[src/rtl/fetch_pkg.sv]
`default_nettype none
// ============================================================================
// Module      : fetch_pkg
// Description : Shared types and constants for the instruction fetch stage.
//               Holds the fetch FSM state enum, mainMem access-size codes,
//               the burst length and the default program base address.
// Ports       : none (package)
// Revision    : 1.0 - initial release
// ============================================================================
package fetch_pkg;

  typedef enum logic [2:0] {
    S_IDLE   = 3'd0,
    S_REQ    = 3'd1,
    S_WAIT   = 3'd2,
    S_STREAM = 3'd3,
    S_DRAIN  = 3'd4
  } fetch_state_e;

  // mainMem access-size codes (words per burst: 1/4/8/16)
  localparam logic [1:0] ACC_1W  = 2'b00;
  localparam logic [1:0] ACC_4W  = 2'b01;
  localparam logic [1:0] ACC_8W  = 2'b10;
  localparam logic [1:0] ACC_16W = 2'b11;

  localparam int BURST_WORDS = 4;

  localparam logic [0:31] RESET_PC_DEFAULT = 32'h8002_0000;

endpackage
`default_nettype wire

[src/rtl/fetch_fifo.sv]
`default_nettype none
// ============================================================================
// Module      : fetch_fifo
// Description : Fetch buffer holding {pc, insn} pairs. Synchronous flush,
//               simultaneous push/pop (also when full), occupancy output.
//               Head data reads as zero while empty.
// Ports       : clk_i   - clock
//               rst_ni  - asynchronous active-low reset
//               flush_i - drop all entries (wins over push and pop)
//               push_i  - write data_i (caller guarantees space)
//               data_i  - entry to write
//               pop_i   - consume head entry (ignored when empty)
//               data_o  - head entry
//               empty_o - no entries held
//               count_o - number of entries held
// Revision    : 1.0 - initial release
// ============================================================================
module fetch_fifo #(
  parameter int DEPTH = 8,
  parameter int WIDTH = 64
) (
  input  logic                   clk_i,
  input  logic                   rst_ni,
  input  logic                   flush_i,
  input  logic                   push_i,
  input  logic [WIDTH-1:0]       data_i,
  input  logic                   pop_i,
  output logic [WIDTH-1:0]       data_o,
  output logic                   empty_o,
  output logic [$clog2(DEPTH):0] count_o
);

  localparam int AW = $clog2(DEPTH);
  localparam int CW = AW + 1;

  logic [WIDTH-1:0] mem_q [DEPTH];
  logic [AW-1:0]    wr_ptr_q;
  logic [AW-1:0]    rd_ptr_q;
  logic [CW-1:0]    count_q;
  logic             do_pop;

  assign empty_o = (count_q == '0);
  assign do_pop  = pop_i & ~empty_o;

  always_ff @(posedge clk_i or negedge rst_ni) begin
    if (!rst_ni) begin
      wr_ptr_q <= '0;
      rd_ptr_q <= '0;
      count_q  <= '0;
    end else if (flush_i) begin
      wr_ptr_q <= '0;
      rd_ptr_q <= '0;
      count_q  <= '0;
    end else begin
      if (push_i) wr_ptr_q <= wr_ptr_q + AW'(1);
      if (do_pop) rd_ptr_q <= rd_ptr_q + AW'(1);
      case ({push_i, do_pop})
        2'b10:   count_q <= count_q + CW'(1);
        2'b01:   count_q <= count_q - CW'(1);
        default: count_q <= count_q;
      endcase
    end
  end

  // Storage needs no reset: entries are only visible once counted.
  always_ff @(posedge clk_i) begin
    if (push_i && !flush_i) mem_q[wr_ptr_q] <= data_i;
  end

  assign data_o  = empty_o ? '0 : mem_q[rd_ptr_q];
  assign count_o = count_q;

endmodule
`default_nettype wire

[src/rtl/insn_fetch_unit.sv]
`default_nettype none
// ============================================================================
// Module      : insn_fetch_unit
// Description : Instruction fetch stage in front of mainMem. Owns the PC,
//               issues 4-word burst reads, buffers {pc, word} pairs and
//               hands them to decode over valid/ready. A redirect flushes
//               buffered and in-flight words and restarts at the new PC.
//               Big-endian [0:31] bit order throughout.
// Ports       : clock_i          - clock (posedge)
//               reset_n_i        - asynchronous active-low reset
//               mem_addr_o       - burst start address
//               mem_data_in_o    - write data, always zero
//               mem_data_out_i   - read data from mainMem
//               mem_acc_size_o   - access size, fixed 4-word burst
//               mem_wren_o       - write enable, always zero
//               mem_enable_o     - high from request through last burst word
//               mem_busy_i       - mainMem cannot accept a request
//               redirect_valid_i - restart fetch at redirect_pc_i
//               redirect_pc_i    - new PC (two LSBs ignored)
//               insn_valid_o     - insn_o/insn_pc_o valid
//               insn_ready_i     - decode accepts the word
//               insn_o           - instruction word
//               insn_pc_o        - address of insn_o
// Revision    : 1.0 - initial release
// ============================================================================
module insn_fetch_unit
  import fetch_pkg::*;
#(
  parameter logic [0:31] RESET_PC     = RESET_PC_DEFAULT,
  parameter int          READ_LATENCY = 2,   // must be >= 2
  parameter int          FIFO_DEPTH   = 8    // power of 2, >= 4
) (
  input  logic        clock_i,
  input  logic        reset_n_i,
  output logic [0:31] mem_addr_o,
  output logic [0:31] mem_data_in_o,
  input  logic [0:31] mem_data_out_i,
  output logic [1:0]  mem_acc_size_o,
  output logic        mem_wren_o,
  output logic        mem_enable_o,
  input  logic        mem_busy_i,
  input  logic        redirect_valid_i,
  input  logic [0:31] redirect_pc_i,
  output logic        insn_valid_o,
  input  logic        insn_ready_i,
  output logic [0:31] insn_o,
  output logic [0:31] insn_pc_o
);

  localparam int CW = $clog2(FIFO_DEPTH) + 1;
  localparam int LW = $clog2(READ_LATENCY) + 1;
  localparam int DW = $clog2(READ_LATENCY + BURST_WORDS) + 1;

  // Last value of the latency counter before streaming starts.
  localparam logic [LW-1:0] LAT_LAST = LW'(READ_LATENCY - 2);
  // Highest fill level that still leaves room for a whole burst.
  localparam logic [CW:0]   FILL_MAX = (CW + 1)'(FIFO_DEPTH - BURST_WORDS);

  fetch_state_e  state_q, state_d;
  logic [0:31]   pc_q, pc_d;
  logic [0:31]   addr_q, addr_d;
  logic [LW-1:0] lat_q, lat_d;
  logic [1:0]    beat_q, beat_d;
  logic [DW-1:0] drain_q, drain_d;

  logic          push;
  logic          fifo_empty;
  logic [CW-1:0] fifo_count;
  logic [CW:0]   fill;
  logic          room;
  logic [63:0]   fifo_head;

  // Fill level after this cycle's push (pops are not credited), so a new
  // burst is only started when all four of its words are guaranteed space.
  assign fill = {1'b0, fifo_count} + {{CW{1'b0}}, (state_q == S_STREAM)};
  assign room = (fill <= FILL_MAX);

  always_ff @(posedge clock_i or negedge reset_n_i) begin
    if (!reset_n_i) begin
      state_q <= S_IDLE;
      pc_q    <= RESET_PC;
      addr_q  <= '0;
      lat_q   <= '0;
      beat_q  <= '0;
      drain_q <= '0;
    end else begin
      state_q <= state_d;
      pc_q    <= pc_d;
      addr_q  <= addr_d;
      lat_q   <= lat_d;
      beat_q  <= beat_d;
      drain_q <= drain_d;
    end
  end

  always_comb begin
    state_d      = state_q;
    pc_d         = pc_q;
    addr_d       = addr_q;
    lat_d        = lat_q;
    beat_d       = beat_q;
    drain_d      = drain_q;
    push         = 1'b0;
    mem_enable_o = 1'b0;

    case (state_q)
      S_IDLE: begin
        if (room) state_d = S_REQ;
      end
      S_REQ: begin
        // Suppress the request while redirecting so mainMem never
        // accepts the stale address.
        mem_enable_o = ~redirect_valid_i;
        if (!mem_busy_i && !redirect_valid_i) begin
          state_d = S_WAIT;
          addr_d  = pc_q;
          lat_d   = '0;
        end
      end
      S_WAIT: begin
        mem_enable_o = 1'b1;
        if (lat_q == LAT_LAST) begin
          state_d = S_STREAM;
          beat_d  = 2'd0;
        end else begin
          lat_d = lat_q + LW'(1);
        end
      end
      S_STREAM: begin
        mem_enable_o = 1'b1;
        push         = 1'b1;
        pc_d         = pc_q + 32'd4;
        beat_d       = beat_q + 2'd1;
        if (beat_q == 2'd3) state_d = room ? S_REQ : S_IDLE;
      end
      S_DRAIN: begin
        mem_enable_o = 1'b1;
        drain_d      = drain_q - DW'(1);
        if (drain_q == DW'(1)) state_d = S_REQ;
      end
      default: begin
        state_d = S_IDLE;
      end
    endcase

    if (redirect_valid_i) begin
      push = 1'b0;
      pc_d = redirect_pc_i & 32'hFFFF_FFFC;
      case (state_q)
        S_IDLE, S_REQ: state_d = S_REQ;
        S_WAIT: begin
          // Remaining latency cycles plus the whole burst still to come.
          state_d = S_DRAIN;
          drain_d = DW'(LAT_LAST) - DW'(lat_q) + DW'(BURST_WORDS);
        end
        S_STREAM: begin
          // On the last beat the burst is already complete.
          if (beat_q == 2'd3) begin
            state_d = S_REQ;
          end else begin
            state_d = S_DRAIN;
            drain_d = DW'(2'd3 - beat_q);
          end
        end
        default: ;  // DRAIN keeps counting out the burst
      endcase
    end
  end

  fetch_fifo #(
    .DEPTH (FIFO_DEPTH),
    .WIDTH (64)
  ) u_fifo (
    .clk_i   (clock_i),
    .rst_ni  (reset_n_i),
    .flush_i (redirect_valid_i),
    .push_i  (push),
    .data_i  ({pc_q, mem_data_out_i}),
    .pop_i   (insn_valid_o & insn_ready_i),
    .data_o  (fifo_head),
    .empty_o (fifo_empty),
    .count_o (fifo_count)
  );

  assign insn_valid_o   = ~fifo_empty;
  assign insn_pc_o      = fifo_head[63:32];
  assign insn_o         = fifo_head[31:0];
  // During REQ the live PC is presented so a redirect re-targets a request
  // held off by mem_busy_i; afterwards the accepted burst address is held.
  assign mem_addr_o     = (state_q == S_REQ) ? pc_q : addr_q;
  assign mem_data_in_o  = '0;
  assign mem_acc_size_o = ACC_4W;
  assign mem_wren_o     = 1'b0;

endmodule
`default_nettype wire

[config.mk]
export PLATFORM = asap7
export DESIGN_NAME = insn_fetch_unit
export DESIGN_NICKNAME = d
export VERILOG_FILES = /design/src/rtl/fetch_pkg.sv /design/src/rtl/fetch_fifo.sv /design/src/rtl/insn_fetch_unit.sv
export SDC_FILE = /design/constraint.sdc
export NUM_CORES = 1
export LEC_CHECK = 0
export BUFFER_PORTS_ARGS = -buffer_cell BUFx2_ASAP7_75t_R
export CAP_MARGIN = 20
export CORE_AREA = 1 1 23.4 34.7
export CORNER = WC
export DETAILED_ROUTE_END_ITERATION = 7
export DIE_AREA = 0 0 24.4 35.7
export GPL_ROUTABILITY_DRIVEN = 0
export PLACE_DENSITY = 0.78
export REMOVE_ABC_BUFFERS = 1
export SYNTH_ARGS = -nofsm -noshare
export SYNTH_HDL_FRONTEND = slang
export SYNTH_SLANG_ARGS = --single-unit
export TNS_END_PERCENT = 10
[constraint.sdc]
# times in ps, capacitances in fF
create_clock -name clock_i -period 430 [get_ports clock_i]
set_input_delay 86 -clock clock_i [delete_from_list [all_inputs] [get_ports clock_i]]
set_output_delay 86 -clock clock_i [all_outputs]
set_load 5 [all_outputs]
# Word-level counts from Yosys, hierarchy flattened
# Memory sizes are Yosys's and may differ from the RTL's.
# Cells that the tools add are included.
word_totals:
  output_inout_bits: 133
  latchBits: 0
  ram_bits: 512
  register_bits: 85
  romBits: 0
  n_memories: 1
classes:
  n_reduce_logical: 18
  bitwise: 4
  shifts: 0
  n_addsub: 12
  mux: 34
  magnitude_cmp: 1
  multipliers: 0
  div_mod_pow: 0
  eq_ne: 11
mem_list:
  columns: ["name", "depth", "word_bits", "rd", "rd_ports_with_merged_regs", "write_ports", "line", "rtl"]
  rows:
  - ["u_fifo.mem_q", 8, 64, 1, 0, 1, "fetch_fifo.sv:36", "logic [WIDTH-1:0] mem_q [DEPTH];"]
op_table:
  columns: ["cell", "count"]
  rows:
  - ["$mux W32", 3]
  - ["$mux W64", 1]
  - ["$mux W3", 11]
  - ["$add A32 B3 Y32 const B", 1]
  - ["$mux W4", 4]
  - ["$pmux W4 S2", 2]
  - ["$pmux W3 S5", 1]
  - ["$reduce_bool A2 Y1", 5]
  - ["$pmux W3 S3", 1]
  - ["$pmux W2 S2", 2]
  - ["$sub A4 B1 Y4 const B", 2]
  - ["$add A3 B1 Y3 const B", 2]
  - ["$eq A3 B2 Y1 const B", 2]
  - ["$mux W2", 3]
  - ["$ne A2 B2 Y1 const B", 3]
  - ["$add A4 B1 Y5", 1]
  - ["$le A5 B3 Y1 const B", 1]
  - ["$mux W1", 5]
  - ["$add A2 B1 Y2 const B", 2]
  - ["$add A4 B1 Y4 const B", 1]
  - ["$add A4 B3 Y4 const B", 1]
  - ["$eq A2 B2 Y1 const B", 2]
  - ["$eq A4 B1 Y1 const B", 1]
  - ["$logic_not A4 Y1", 1]
  - ["17 further kinds", 22]

# Depth between registers and ports, before layout
# Gate-level depths: netlist of the first run.
depth:
  depth_word: 8
  mapped_depth: 9

# Modules after synthesis
# From an unflattened synthesis of the first run, not the netlist that was laid out.
unflattened:
  cells_unflattened: 3284
  hier_area_um2: 411.127
modules_own_cells:
  columns: ["mod", "n_inst", "area_per_inst_um2", "cells_each"]
  rows:
  - ["fetch_fifo", 1, 345.400, 2789]
  - ["insn_fetch_unit", 1, 65.727, 495]

# Least setup slack after synthesis of the first run
# Ideal clock, no wire load.
synth_timing:
  path_type: "register -> output"
  start: "reg u_fifo.rd_ptr_q[0]"
  end: "out insn_pc_o[0] in the netlist's numbering"
  required_ps: 344.0
  path_stages_with_launch: 8
  arrival_ps: 413.6
  path_buffers: 4
  slack_ps: -69.6
  cell_sequence: "DFFASRHQNx1 -> BUFx2 -> BUFx2 -> BUFx2 -> BUFx2 -> OA211x2 -> OR3x1 -> AND3x1"
synth_via:
  elab_chain_cells: 2
synth_lines:
  columns: ["item", "line", "rtl"]
  rows:
  - ["from (decl)", "fetch_fifo.sv:38", "logic [AW-1:0] rd_ptr_q;"]
  - ["from (signal assigned)", "fetch_fifo.sv:56", "if (do_pop) rd_ptr_q <= rd_ptr_q + AW'(1);"]
  - ["$mem_v2 Z8 W64", null, null]
  - ["$mux W64", "fetch_fifo.sv:70", "assign data_o = empty_o ? '0 : mem_q[rd_ptr_q];"]
  - ["to (decl)", "insn_fetch_unit.sv:47", "output logic [0:31] insn_pc_o"]
# Every way passes these cells.

# Final worst setup path of the first run
layout_timing:
  start: "reg u_fifo.rd_ptr_q[0]"
  end: "out insn_pc_o[16] in the netlist's numbering"
# The elaborated chain is that of the path after synthesis.

==> out/results.tsv, run 1 <==
stage	metric	value	unit
placed_design	dpl cells	3682	
drt	Vias	29739	
grt	grt total ovfl	0	
outcome	status	finished with violations	
yosys	largest cells by area after synthesis	DFFHQNx1, NAND2x1, DFFASRHQNx1	
drt	drt pass-1 iters	4	
worst_setup_path	worst-path cell chain	BUFx6f > BUFx10 > BUFx6f > NAND2x1 > OA211x2 > OR3x1 > AND3x1 > BUFx2	
layout	final non-filler cell total	3846	
drt	drt drc	0	
yosys	Async SR Flop Fraction	0.140	
clock_network	total CTS buffers	30	
clock_network	CTS tree	built	
worst_setup_path	beginning of the critical path	u_fifo.rd_ptr_q[0]$_DFFE_PN0P_	
grt	largest net degree at the start of global routing	43	
power_and_ir_drop	leakage power	6.31	uW
run	MaxCap Viol Count	0	
power_and_ir_drop	sequential power share	0.344	
floorplanning	Die X	24.4	um
power_and_ir_drop	Comb power frac	0.469	
floorplanning	row count	124	
worst_setup_path	Critical Path Fanout Max	13	
worst_setup_path	slowest stage cell, crit path	DFFASRHQNx1	
drt	post-route antenna net violation count	0	
timing	fin crit period	650	ps
worst_setup_path	CP max stage delay	88	ps
clock_network	clock-pin transition on the worst setup and hold timing paths	26	ps
worst_setup_path	critical path arrival	564	ps
power_and_ir_drop	Switching Fraction	0.354	
timing	Setup WS post-layout	-220	ps
yosys	synthesized area per cell	0.127	um^2
worst_setup_path	R2R Path Start	state_q[0]$_DFF_PN0_	
grt	vias in the first global route	27531	
timing	Post-Route Setup TNS	-29764	ps
power_and_ir_drop	Peak VDD IR	0.00420	V
floorplanning	Core ar.	748	um^2
floorplanning	Die Ht	35.7	um
worst_setup_path	CP Capture Type	output pin	
yosys	cell taking the most area after synthesis	DFFHQNx1	
power_and_ir_drop	switching power	1750	uW
clock_network	clk sinks	577	
yosys	top_reg_cell synth	DFFHQNx1	
drt	Vias per Instance	7.73	
clock_network	H-tree depth	1	
drt	Total Routed Length	9460	um
timing	Final Hold Vio Count	0	
grt	first-pass GRT wire length	14200	um
drt	M3 routed WL	5120	um
layout	ANT cells	0	
floorplanning	I/O Pins	202	
floorplanning	initial core utilization	0.545	
drt	wl on M2	3130	um
floorplanning	Die ar.	871	um^2
layout	share of cells above drive strength 1	0.385	
hold_path	Hold Path Class	input pin to flop	
worst_setup_path	Crit Path Category	flop to output pin	
drt	M4 wire len	1020	um
yosys	Yosys top cell area share	0.355	
power_and_ir_drop	Clock Power Share	0.186	
clock_network	clk buf depth	3	
yosys	Post-Syn Area	408	um^2
layout	Core Util, Final	0.622	
worst_setup_path	reg-to-reg setup timing slack	-59	ps
worst_setup_path	Setup crit end	insn_pc_o[16]	
yosys	post-synthesis cell type count	35	
timing	Min Hold Slack	9.64	ps
clock_network	CTS Root Cell	BUFx8	
yosys	Post-Synthesis Cells	3208	
worst_setup_path	largest delay contributor family on the critical path	buffers and inverters	
timing	RSZ-0062 raised after global routing	true	
layout	area growth from synthesis to layout	14.1	%
timing	Setup Viol. Count Final	545	
worst_setup_path	Critical Path Source Type	flop	
timing	Slew Viols, Final	0	
timing	Fmax	1540	MHz
drt	DRT iter0 DRCs	710	
yosys	Synth Warn #	1	
worst_setup_path	crit-path most repeated cell	BUFx6f	
worst_setup_path	r2r endpoint	u_fifo.mem_q[1][27]$_DFFE_PP_	
yosys	#FFs+latches synth	577	
worst_setup_path	FF-to-FF path depth	6	
timing	Worst Tran Pin Value	183	ps
yosys	sequential-to-total area share from yosys stat	0.430	
clock_network	worst skew pair latency	147	ps
timing	Slew headroom	0.429	
timing	Post-Route Skew	16.7	ps
layout	Final #Nets	3644	
timing	period utilisation layout	1.51	
worst_setup_path	Worst Path Buf+Inv	4	
power_and_ir_drop	pwr dens	10600	nW/um^2
placed_design	DP HPWL	6300	um
worst_setup_path	Critical Path RT	344	ps
outcome	failing checks	negative setup slack	
placed_design	PortBufs	160	
worst_setup_path	WP depth	8	
grt	Overall Global Routing Usage	0.125	
power_and_ir_drop	Int Pwr	3190	uW
drt	post-DR wirelength/cell	2.46	um
==> layout by cell type (no fill, tap or decap), types with 102 or more instances in the layout <==
master	count
AND2x2	315
AO21x1	254
AOI21x1	167
BUFx2	307
BUFx6f	111
DFFHQNx1	496
INVx1	269
NAND2x1	421
NOR2x1	102
OA211x2	251
OA21x2	179
OR3x1	158
==> power groups by stage <==
stage	clock network [uW]	registers [uW]	logic [uW]
global placement	0	1740	2070
finish	921	1700	2320
global route	958	1710	2410
floorplan	0	1780	1190
CTS	922	1700	2160
detailed placement	0	1740	2100
==> sequential cells by signal, indices dropped and copies added (netlist names) <==
name             count
addr_q              30
beat_q               2
drain_q              4
lat_q                2
pc_q                30
state_q              3
u_fifo.count_o       4
u_fifo.mem_q       496
u_fifo.rd_ptr_q      3
u_fifo.wr_ptr_q      3
==> kinds of logic (layout without fill, tap and decap cells) <==
group,Yosys count,after routing,synth area share
AND/OR/NAND/NOR,1128,1128,0.244
AO/OA/AOI/OAI,886,886,0.230
buffers and inverters,591,863,0.0865
flip-flops,577,577,0.430
XOR/XNOR,23,23,0.00904
other,2,120,0.000215
adder cells (fa/ha/maj),1,1,0.000501
==> tightest hold or removal path, stage by stage <==
cell,delay [ps]
BUFx2,23
BUFx2,37
AO21x1,35
==> how the worst min path moves through the flow <==
stage | from | to | slack [ps] | cells after the start
after floorplan | reset_n_i | pc_q[0]$_DFFE_PN1P_ | 43 | 0
after global placement | u_fifo.mem_q[6][62]$_DFFE_PP_ | u_fifo.mem_q[6][62]$_DFFE_PP_ | 78 | 1
after detailed placement | u_fifo.mem_q[6][49]$_DFFE_PP_ | u_fifo.mem_q[6][49]$_DFFE_PP_ | 79 | 1
after CTS | redirect_pc_i[9] | pc_q[9]$_DFFE_PN0P_ | 0.1 | 3
after global routing | mem_data_out_i[21] | u_fifo.mem_q[6][10]$_DFFE_PP_ | 4 | 3
final | mem_data_out_i[8] | u_fifo.mem_q[0][23]$_DFFE_PP_ | 10 | 3
==> metrics by stage <==
step	power [uW]	cell area, um^2	setup slack [ps]
2_1_floorplan	2970	390	-2708
3_3_place_gp	3810	436	-73.2
3_5_place_dp	3840	436	-72.9
4_1_cts	4790	458	-222
5_1_grt	5080	465	-235
6_report	4950	465	-220
==> routing by layer <==
metal,vias to the layer above,GRT usage,part of all wire
M1,11147,-,-
M2,16476,0.275,0.33
M3,1949,0.288,0.54
M4,165,0.0180,0.11
M5,2,0.0177,0.020
M6,0,0,0
M7,-,0,0
==> area by class of cell <==
type                            instances  area (um^2)
Clock buffer                           46         12.5
Clock inverter                         10        0.787
Fill cell                            3698          283
Inverter                              274         12.1
Multi-Input combinational cell       2038          198
Sequential cell                       577          175
Tap cell                              248         7.23
Tie cell                              120         5.25
Timing Repair Buffer                  533         54.5
==> synthesized netlist by cell type (3+ instances only) <==
| cell type | count |
|---|---|
| INVx1 | 273 |
| NOR2x1 | 104 |
| NAND2x1 | 421 |
| OR3x1 | 158 |
| OA21x2 | 179 |
| DFFASRHQNx1 | 81 |
| OR2x2 | 10 |
| DFFHQNx1 | 496 |
| AO32x1 | 9 |
| OA211x2 | 251 |
| AO21x1 | 254 |
| AND2x2 | 315 |
| OR5x1 | 3 |
| AND4x1 | 11 |
| OAI21x1 | 17 |
| AND3x1 | 80 |
| XOR2x2 | 16 |
| XNOR2x2 | 7 |
| OR4x1 | 23 |
| AOI21x1 | 167 |
| BUFx2 | 314 |
==> what timing repair did <==
action | CTS | global route
hold buffers | 78 | 1
endpoints found under the hold margin | 186 | 1
setup endpoints to repair | 626 | 628
pin swaps | 0 | 11
gates cloned | 2 | 21
setup buffers | 5 | 1
resized for setup | 65 | 128
Note: power is estimated with default switching activity, not from simulation.
==> inputs of run 2 (changes only) <==
- REMOVE_ABC_BUFFERS: 1 -> default
==> out/results.tsv, run 2 (synthesis results as in run 1) <==
stage	metric	value	unit	change
hold_path	Hold Path Class	input pin to flop		
layout	share of cells above drive strength 1	0.404		+0.0183
worst_setup_path	Critical Path Fanout Max	9		-4
floorplanning	I/O Pins	202		unchanged
clock_network	clk sinks	577		unchanged
layout	Core Util, Final	0.631		+0.00927
outcome	failing checks	negative setup slack		
power_and_ir_drop	Peak VDD IR	0.00412	V	-1.8%
worst_setup_path	R2R Path Start	state_q[1]$_DFF_PN0_		
layout	area growth from synthesis to layout	15.8	%	
layout	register with the most flip-flops	u_fifo.mem_q		
clock_network	CTS Root Cell	BUFx8		
grt	vias in the first global route	27461		-0.25%
timing	Setup WS post-layout	-228	ps	-8.21 ps
layout	Regs by FF count	u_fifo.mem_q (496), addr_q (30), pc_q (30)		
worst_setup_path	beginning of the critical path	u_fifo.rd_ptr_q[0]$_DFFE_PN0P_		
placed_design	PortBufs	160		unchanged
floorplanning	Core ar.	748	um^2	unchanged
clock_network	CTS tree	built		
grt	first-pass GRT wire length	14300	um	+0.42%
clock_network	worst skew pair latency	156	ps	+8 ps
clock_network	total CTS buffers	30		unchanged
floorplanning	Die Ht	35.7	um	unchanged
power_and_ir_drop	leakage power	6.47	uW	+2.5%
drt	M4 wire len	1050	um	+2.8%
worst_setup_path	Critical Path Source Type	flop		
worst_setup_path	r2r endpoint	u_fifo.mem_q[4][37]$_DFFE_PP_		
worst_setup_path	critical path arrival	572	ps	+8 ps
timing	Fmax	1520	MHz	-1.2%
drt	drt pass-1 iters	5		+1
worst_setup_path	Critical Path RT	344	ps	about the same
drt	DRT iter0 DRCs	611		-14%
worst_setup_path	Setup crit end	insn_pc_o[15]		
grt	Overall Global Routing Usage	0.126		+0.00152
layout	Final #Nets	3679		+0.96%
timing	Worst Tran Pin Value	130	ps	-53.1 ps
placed_design	dpl cells	3691		+0.24%
worst_setup_path	reg-to-reg setup timing slack	-87	ps	-28 ps
timing	Post-Route Skew	20.9	ps	+4.22 ps
drt	M3 routed WL	5150	um	+0.59%
floorplanning	Die X	24.4	um	unchanged
layout	flip-flop and latch area	175	um^2	unchanged
outcome	status	finished with violations		
worst_setup_path	FF-to-FF path depth	9		+3
layout	fin area	472	um^2	+1.5%
grt	largest net degree at the start of global routing	55		+28%
drt	Total Routed Length	9520	um	+0.68%
clock_network	H-tree depth	1		unchanged
clock_network	clock-pin transition on the worst setup and hold timing paths	27	ps	about the same
drt	post-DR wirelength/cell	2.46	um	-0.18%
layout	# fillers	3637		-1.6%
layout	area of the multi-input gates	199	um^2	+0.69%
drt	post-route antenna net violation count	0		unchanged
layout	final non-filler cell total	3879		+0.86%
floorplanning	row count	124		unchanged
timing	Min Hold Slack	6.68	ps	-2.95 ps
placed_design	DP HPWL	6290	um	-0.20%
floorplanning	initial core utilization	0.545		unchanged
worst_setup_path	CP Capture Type	output pin		
drt	Vias per Instance	7.66		-0.88%
run	MaxCap Viol Count	0		unchanged
layout	most frequent cells in the layout	DFFHQNx1, NAND2x1, AND2x2		
placed_design	dpl cell area	439	um^2	+0.54%
layout	ANT cells	0		unchanged
timing	period utilisation layout	1.53		+0.0191
drt	wl on M2	3150	um	+0.48%
clock_network	clk buf depth	3		unchanged
power_and_ir_drop	pwr dens	10800	nW/um^2	+1.6%
timing	fin crit period	658	ps	+8.21 ps
timing	RSZ-0062 raised after global routing	true		
timing	Setup Viol. Count Final	654		+20%
layout	most common cell after layout, fill and taps aside	DFFHQNx1		
drt	Vias	29731		-0.027%
drt	drt drc	0		unchanged
floorplanning	Die ar.	871	um^2	unchanged
worst_setup_path	Crit Path Category	flop to output pin		
timing	Slew Viols, Final	0		unchanged
layout	max reg flops	496		unchanged
timing	Final Hold Vio Count	0		unchanged
grt	grt total ovfl	0		unchanged
timing	Slew headroom	0.595		+0.166
[run 2: cell types whose count changed in the layout (fill, tap and decap cells not counted), moves of 2 or more]
cell,delta
AND3x1,-48
AND3x2,+40
AND3x4,+8
BUFx10,+2
BUFx12f,+3
BUFx2,-14
BUFx3,+18
BUFx4,+3
BUFx6f,+23
BUFx8,+4
INVx3,-4
NOR2x1,+2
NOR2x2,-2
[run 2: power breakdown]
part	switching (uW)	total (uW)	internal, uW
clock	430	917	487
combinational	1210	2480	1270
sequential	138	1700	1560
[run 2: stage by stage]
| step | setup TNS, ps | total power [uW] | worst slack (ps) |
|---|---|---|---|
| 6_report | -46021 | 5100 | -228 |
| 5_1_grt | -52900 | 5230 | -248 |
| 2_1_floorplan | -12077 | 3510 | -57.4 |
| 3_5_place_dp | -15512 | 3890 | -82.7 |
| 3_3_place_gp | -13804 | 3860 | -82.9 |
| 4_1_cts | -27927 | 4900 | -233 |
[run 2: timing repair]
item	CTS	global route
setup buffers	3	8
gates cloned	8	22
hold buffers	87	6
pin swaps	8	4
hold endpoints to repair	215	9
setup endpoints to repair	568	634
[run 2: how the worst min path moves through the flow]
| stage | startpoint | end | cells past startpoint |
|---|---|---|---|
| 2_1_floorplan | reset_n_i | pc_q[0]$_DFFE_PN1P_ | 0 |
| 3_3_place_gp | u_fifo.mem_q[2][34]$_DFFE_PP_ | u_fifo.mem_q[2][34]$_DFFE_PP_ | 1 |
| 3_5_place_dp | u_fifo.mem_q[6][42]$_DFFE_PP_ | u_fifo.mem_q[6][42]$_DFFE_PP_ | 1 |
| 4_1_cts | mem_data_out_i[9] | u_fifo.mem_q[0][22]$_DFFE_PP_ | 3 |
| 5_1_grt | mem_data_out_i[20] | u_fifo.mem_q[0][11]$_DFFE_PP_ | 3 |
| 6_report | mem_data_out_i[19] | u_fifo.mem_q[6][12]$_DFFE_PP_ | 3 |
[run 2: routing by layer]
layer	vias up	global-route usage	share of wire
M1	11215	-	-
M2	16416	0.273	0.33
M3	1916	0.292	0.54
M4	184	0.0210	0.11
M5	0	0.0199	0.018
M6	0	0	0
M7	-	0	0
[run 2: area by class of cell]
class                   count  area share
inverters                 274      0.0256
clock inverters             7     0.00238
tie cells                 120      0.0111
clock buffers              47      0.0263
well taps                 248      0.0153
flip-flops and latches    577       0.371
multi-input cells        2038       0.421
repair buffers            568       0.127
[run 2: worst max-delay path, stage by stage, from the launching register on]
cell and delay, ps:
DFFASRHQNx1 96, BUFx6f 44, BUFx12f 38, BUFx3 38, NAND2x1 15, OA211x2 54
OR3x1 49, AND3x4 43, BUFx3 36
==> inputs of run 3 (changes only) <==
- SKIP_LAST_GASP: default -> 1
==> out/results.tsv, run 3 (synthesis results as in run 1) <==
stage	metric	value	unit	change
outcome	failing checks	negative setup slack		
clock_network	clk buf depth	3		unchanged
clock_network	H-tree depth	1		unchanged
timing	Post-Route Setup TNS	-31563	ps	+14458 ps
layout	most common cell after layout, fill and taps aside	DFFHQNx1		
drt	drt pass-1 iters	5		unchanged
power_and_ir_drop	Int Pwr	3200	uW	-3.5%
grt	Overall Global Routing Usage	0.126		-0.000265
worst_setup_path	Critical Path Source Type	flop		
timing	RSZ-0062 raised after global routing	true		
clock_network	worst skew pair latency	155	ps	about the same
floorplanning	I/O Pins	202		unchanged
floorplanning	Die X	24.4	um	unchanged
worst_setup_path	critical path arrival	574	ps	+2 ps
power_and_ir_drop	Switching Fraction	0.352		+0.00391
run	MaxCap Viol Count	0		unchanged
layout	share of cells above drive strength 1	0.401		-0.00314
layout	area growth from synthesis to layout	14.5	%	
hold_path	Hold Path Class	input pin to flop		
floorplanning	Core ar.	748	um^2	unchanged
timing	Worst Tran Pin Value	133	ps	+3.65 ps
drt	post-DR wirelength/cell	2.43	um	-0.97%
hold_path	Hold Crit Depth	3		unchanged
timing	Slew headroom	0.583		-0.0114
timing	Setup Viol. Count Final	588		-10%
timing	period utilisation layout	1.53		+0.00437
grt	first-pass GRT wire length	14200	um	-0.20%
layout	Regs by FF count	u_fifo.mem_q (496), addr_q (30), pc_q (30)		
drt	Total Routed Length	9400	um	-1.3%
layout	most frequent cells in the layout	DFFHQNx1, NAND2x1, BUFx2		
worst_setup_path	reg-to-reg setup timing slack	-64	ps	+23 ps
layout	# fillers	3674		+1.0%
floorplanning	row count	124		unchanged
drt	DRT iter0 DRCs	599		-2.0%
grt	grt total ovfl	0		unchanged
power_and_ir_drop	sequential power share	0.344		+0.010
worst_setup_path	Critical Path Fanout Max	12		+3
drt	post-route antenna net violation count	0		unchanged
placed_design	dpl cell area	439	um^2	unchanged
timing	fin crit period	660	ps	+1.88 ps
hold_path	Hold Crit Start	mem_data_out_i[19]		
timing	Fmax	1520	MHz	-0.28%
grt	largest net degree at the start of global routing	55		unchanged
clock_network	clk sinks	577		unchanged
worst_setup_path	R2R Path Start	pc_q[27]$_DFFE_PN0P_		
grt	vias in the first global route	27418		-0.16%
timing	Min Hold Slack	6.71	ps	+0.0215 ps
drt	Vias	29634		-0.33%
floorplanning	initial core utilization	0.545		unchanged
clock_network	clock-pin transition on the worst setup and hold timing paths	27	ps	about the same
placed_design	DP HPWL	6290	um	unchanged
worst_setup_path	CP Capture Type	output pin		
clock_network	CTS tree	built		
power_and_ir_drop	pwr dens	10600	nW/um^2	-1.9%
timing	Slew Viols, Final	0		unchanged
clock_network	CTS Root Cell	BUFx8		
worst_setup_path	FF-to-FF path depth	6		-3
outcome	status	finished with violations		
power_and_ir_drop	Clock Power Share	0.185		+0.005
layout	ANT cells	0		unchanged
worst_setup_path	Critical Path RT	344	ps	about the same
power_and_ir_drop	Peak VDD IR	0.00397	V	-3.7%
hold_path	Hold EP	u_fifo.mem_q[6][12]$_DFFE_PP_		
layout	Core Util, Final	0.624		-0.00694
floorplanning	Die Ht	35.7	um	unchanged
placed_design	PortBufs	160		unchanged
power_and_ir_drop	Comb power frac	0.471		-0.016
power_and_ir_drop	switching power	1740	uW	-1.9%
timing	Setup WS post-layout	-230	ps	-1.88 ps
floorplanning	Die ar.	871	um^2	unchanged
layout	register with the most flip-flops	u_fifo.mem_q		
drt	Vias per Instance	7.67		about the same
layout	fin area	467	um^2	-1.1%
power_and_ir_drop	leakage power	6.31	uW	-2.5%
drt	drt drc	0		unchanged
timing	Post-Route Skew	19.5	ps	-1.34 ps
worst_setup_path	r2r endpoint	pc_q[6]$_DFFE_PN0P_		
timing	Final Hold Vio Count	0		unchanged
placed_design	dpl ws	-82.7	ps	unchanged
layout	Final #Nets	3665		-0.38%
worst_setup_path	Crit Path Category	flop to output pin		
clock_network	total CTS buffers	30		unchanged
layout	max reg flops	496		unchanged
-- run 3: cell types whose count changed in the layout (fill, tap and decap cells not counted), moves of 2 or more --
cell     before  now
BUFx2       293  346
BUFx12f      30   23
AND3x1       23   25
BUFx6f      134  105
BUFx3        88   58
-- run 3: how the worst max path moves through the flow --
stage / from / to / slack, ps / cells after the start
after floorplan: pc_q[29]$_DFFE_PN0P_ / pc_q[7]$_DFFE_PN0P_ / -57 / 7
after global placement: u_fifo.rd_ptr_q[1]$_DFFE_PN0P_ / insn_pc_o[10] / -83 / 5
after detailed placement: u_fifo.rd_ptr_q[1]$_DFFE_PN0P_ / insn_pc_o[2] / -83 / 5
after CTS: u_fifo.rd_ptr_q[0]$_DFFE_PN0P_ / insn_pc_o[29] / -233 / 8
after global routing: u_fifo.rd_ptr_q[0]$_DFFE_PN0P_ / insn_pc_o[29] / -248 / 8
final: u_fifo.rd_ptr_q[0]$_DFFE_PN0P_ / insn_pc_o[3] / -230 / 8
-- run 3: layout make-up --
cell class / instances / area [um^2] / area share
multi-input combinational: 2038 / 199 / 0.426
sequential: 577 / 175 / 0.375
timing repair buffer: 554 / 54.8 / 0.117
clock buffer: 47 / 12.4 / 0.0266
inverter: 274 / 12.1 / 0.0259
tap: 248 / 7.23 / 0.0155
tie: 120 / 5.25 / 0.0112
clock inverter: 7 / 1.12 / 0.00240
-- run 3: repair_timing --
item	4_1_cts	5_1_grt
cloned	8	14
setup endpoints to repair	568	626
setup buffers	3	2
pin swaps	0	5
hold buffers	87	6
endpoints found under the hold margin	215	9
-- run 3: per-stage QoR --
step,total power (uW),std cells
6_report,4950,3865
3_3_place_gp,3860,3691
4_1_cts,4870,3843
5_1_grt,5090,3865
3_5_place_dp,3890,3691
2_1_floorplan,3510,3326
-- run 3: power by group through the flow --
stage,clock network (uW),logic [uW],registers [uW]
after floorplan,0,1780,1730
after global placement,0,2120,1740
after detailed placement,0,2140,1740
after CTS,923,2240,1700
after global routing,956,2420,1710
final,917,2330,1700
-- run 3: routing by layer --
layer,GRT usage,part of all wire,wire length [um]
M2,0.273,0.33,3080
M3,0.291,0.54,5060
M4,0.0210,0.11,1060
M5,0.0200,0.020,189
M6,0,0,0
M7,0,0,0
-- run 3: worst max-delay path, cell delays in order (launching register included) --
cell and delay, ps:
DFFASRHQNx1 95, BUFx3 43, BUFx16f 38, BUFx4f 44
NAND2x1 17, OA211x2 54, OR3x1 46, AND3x2 29
BUFx2 43
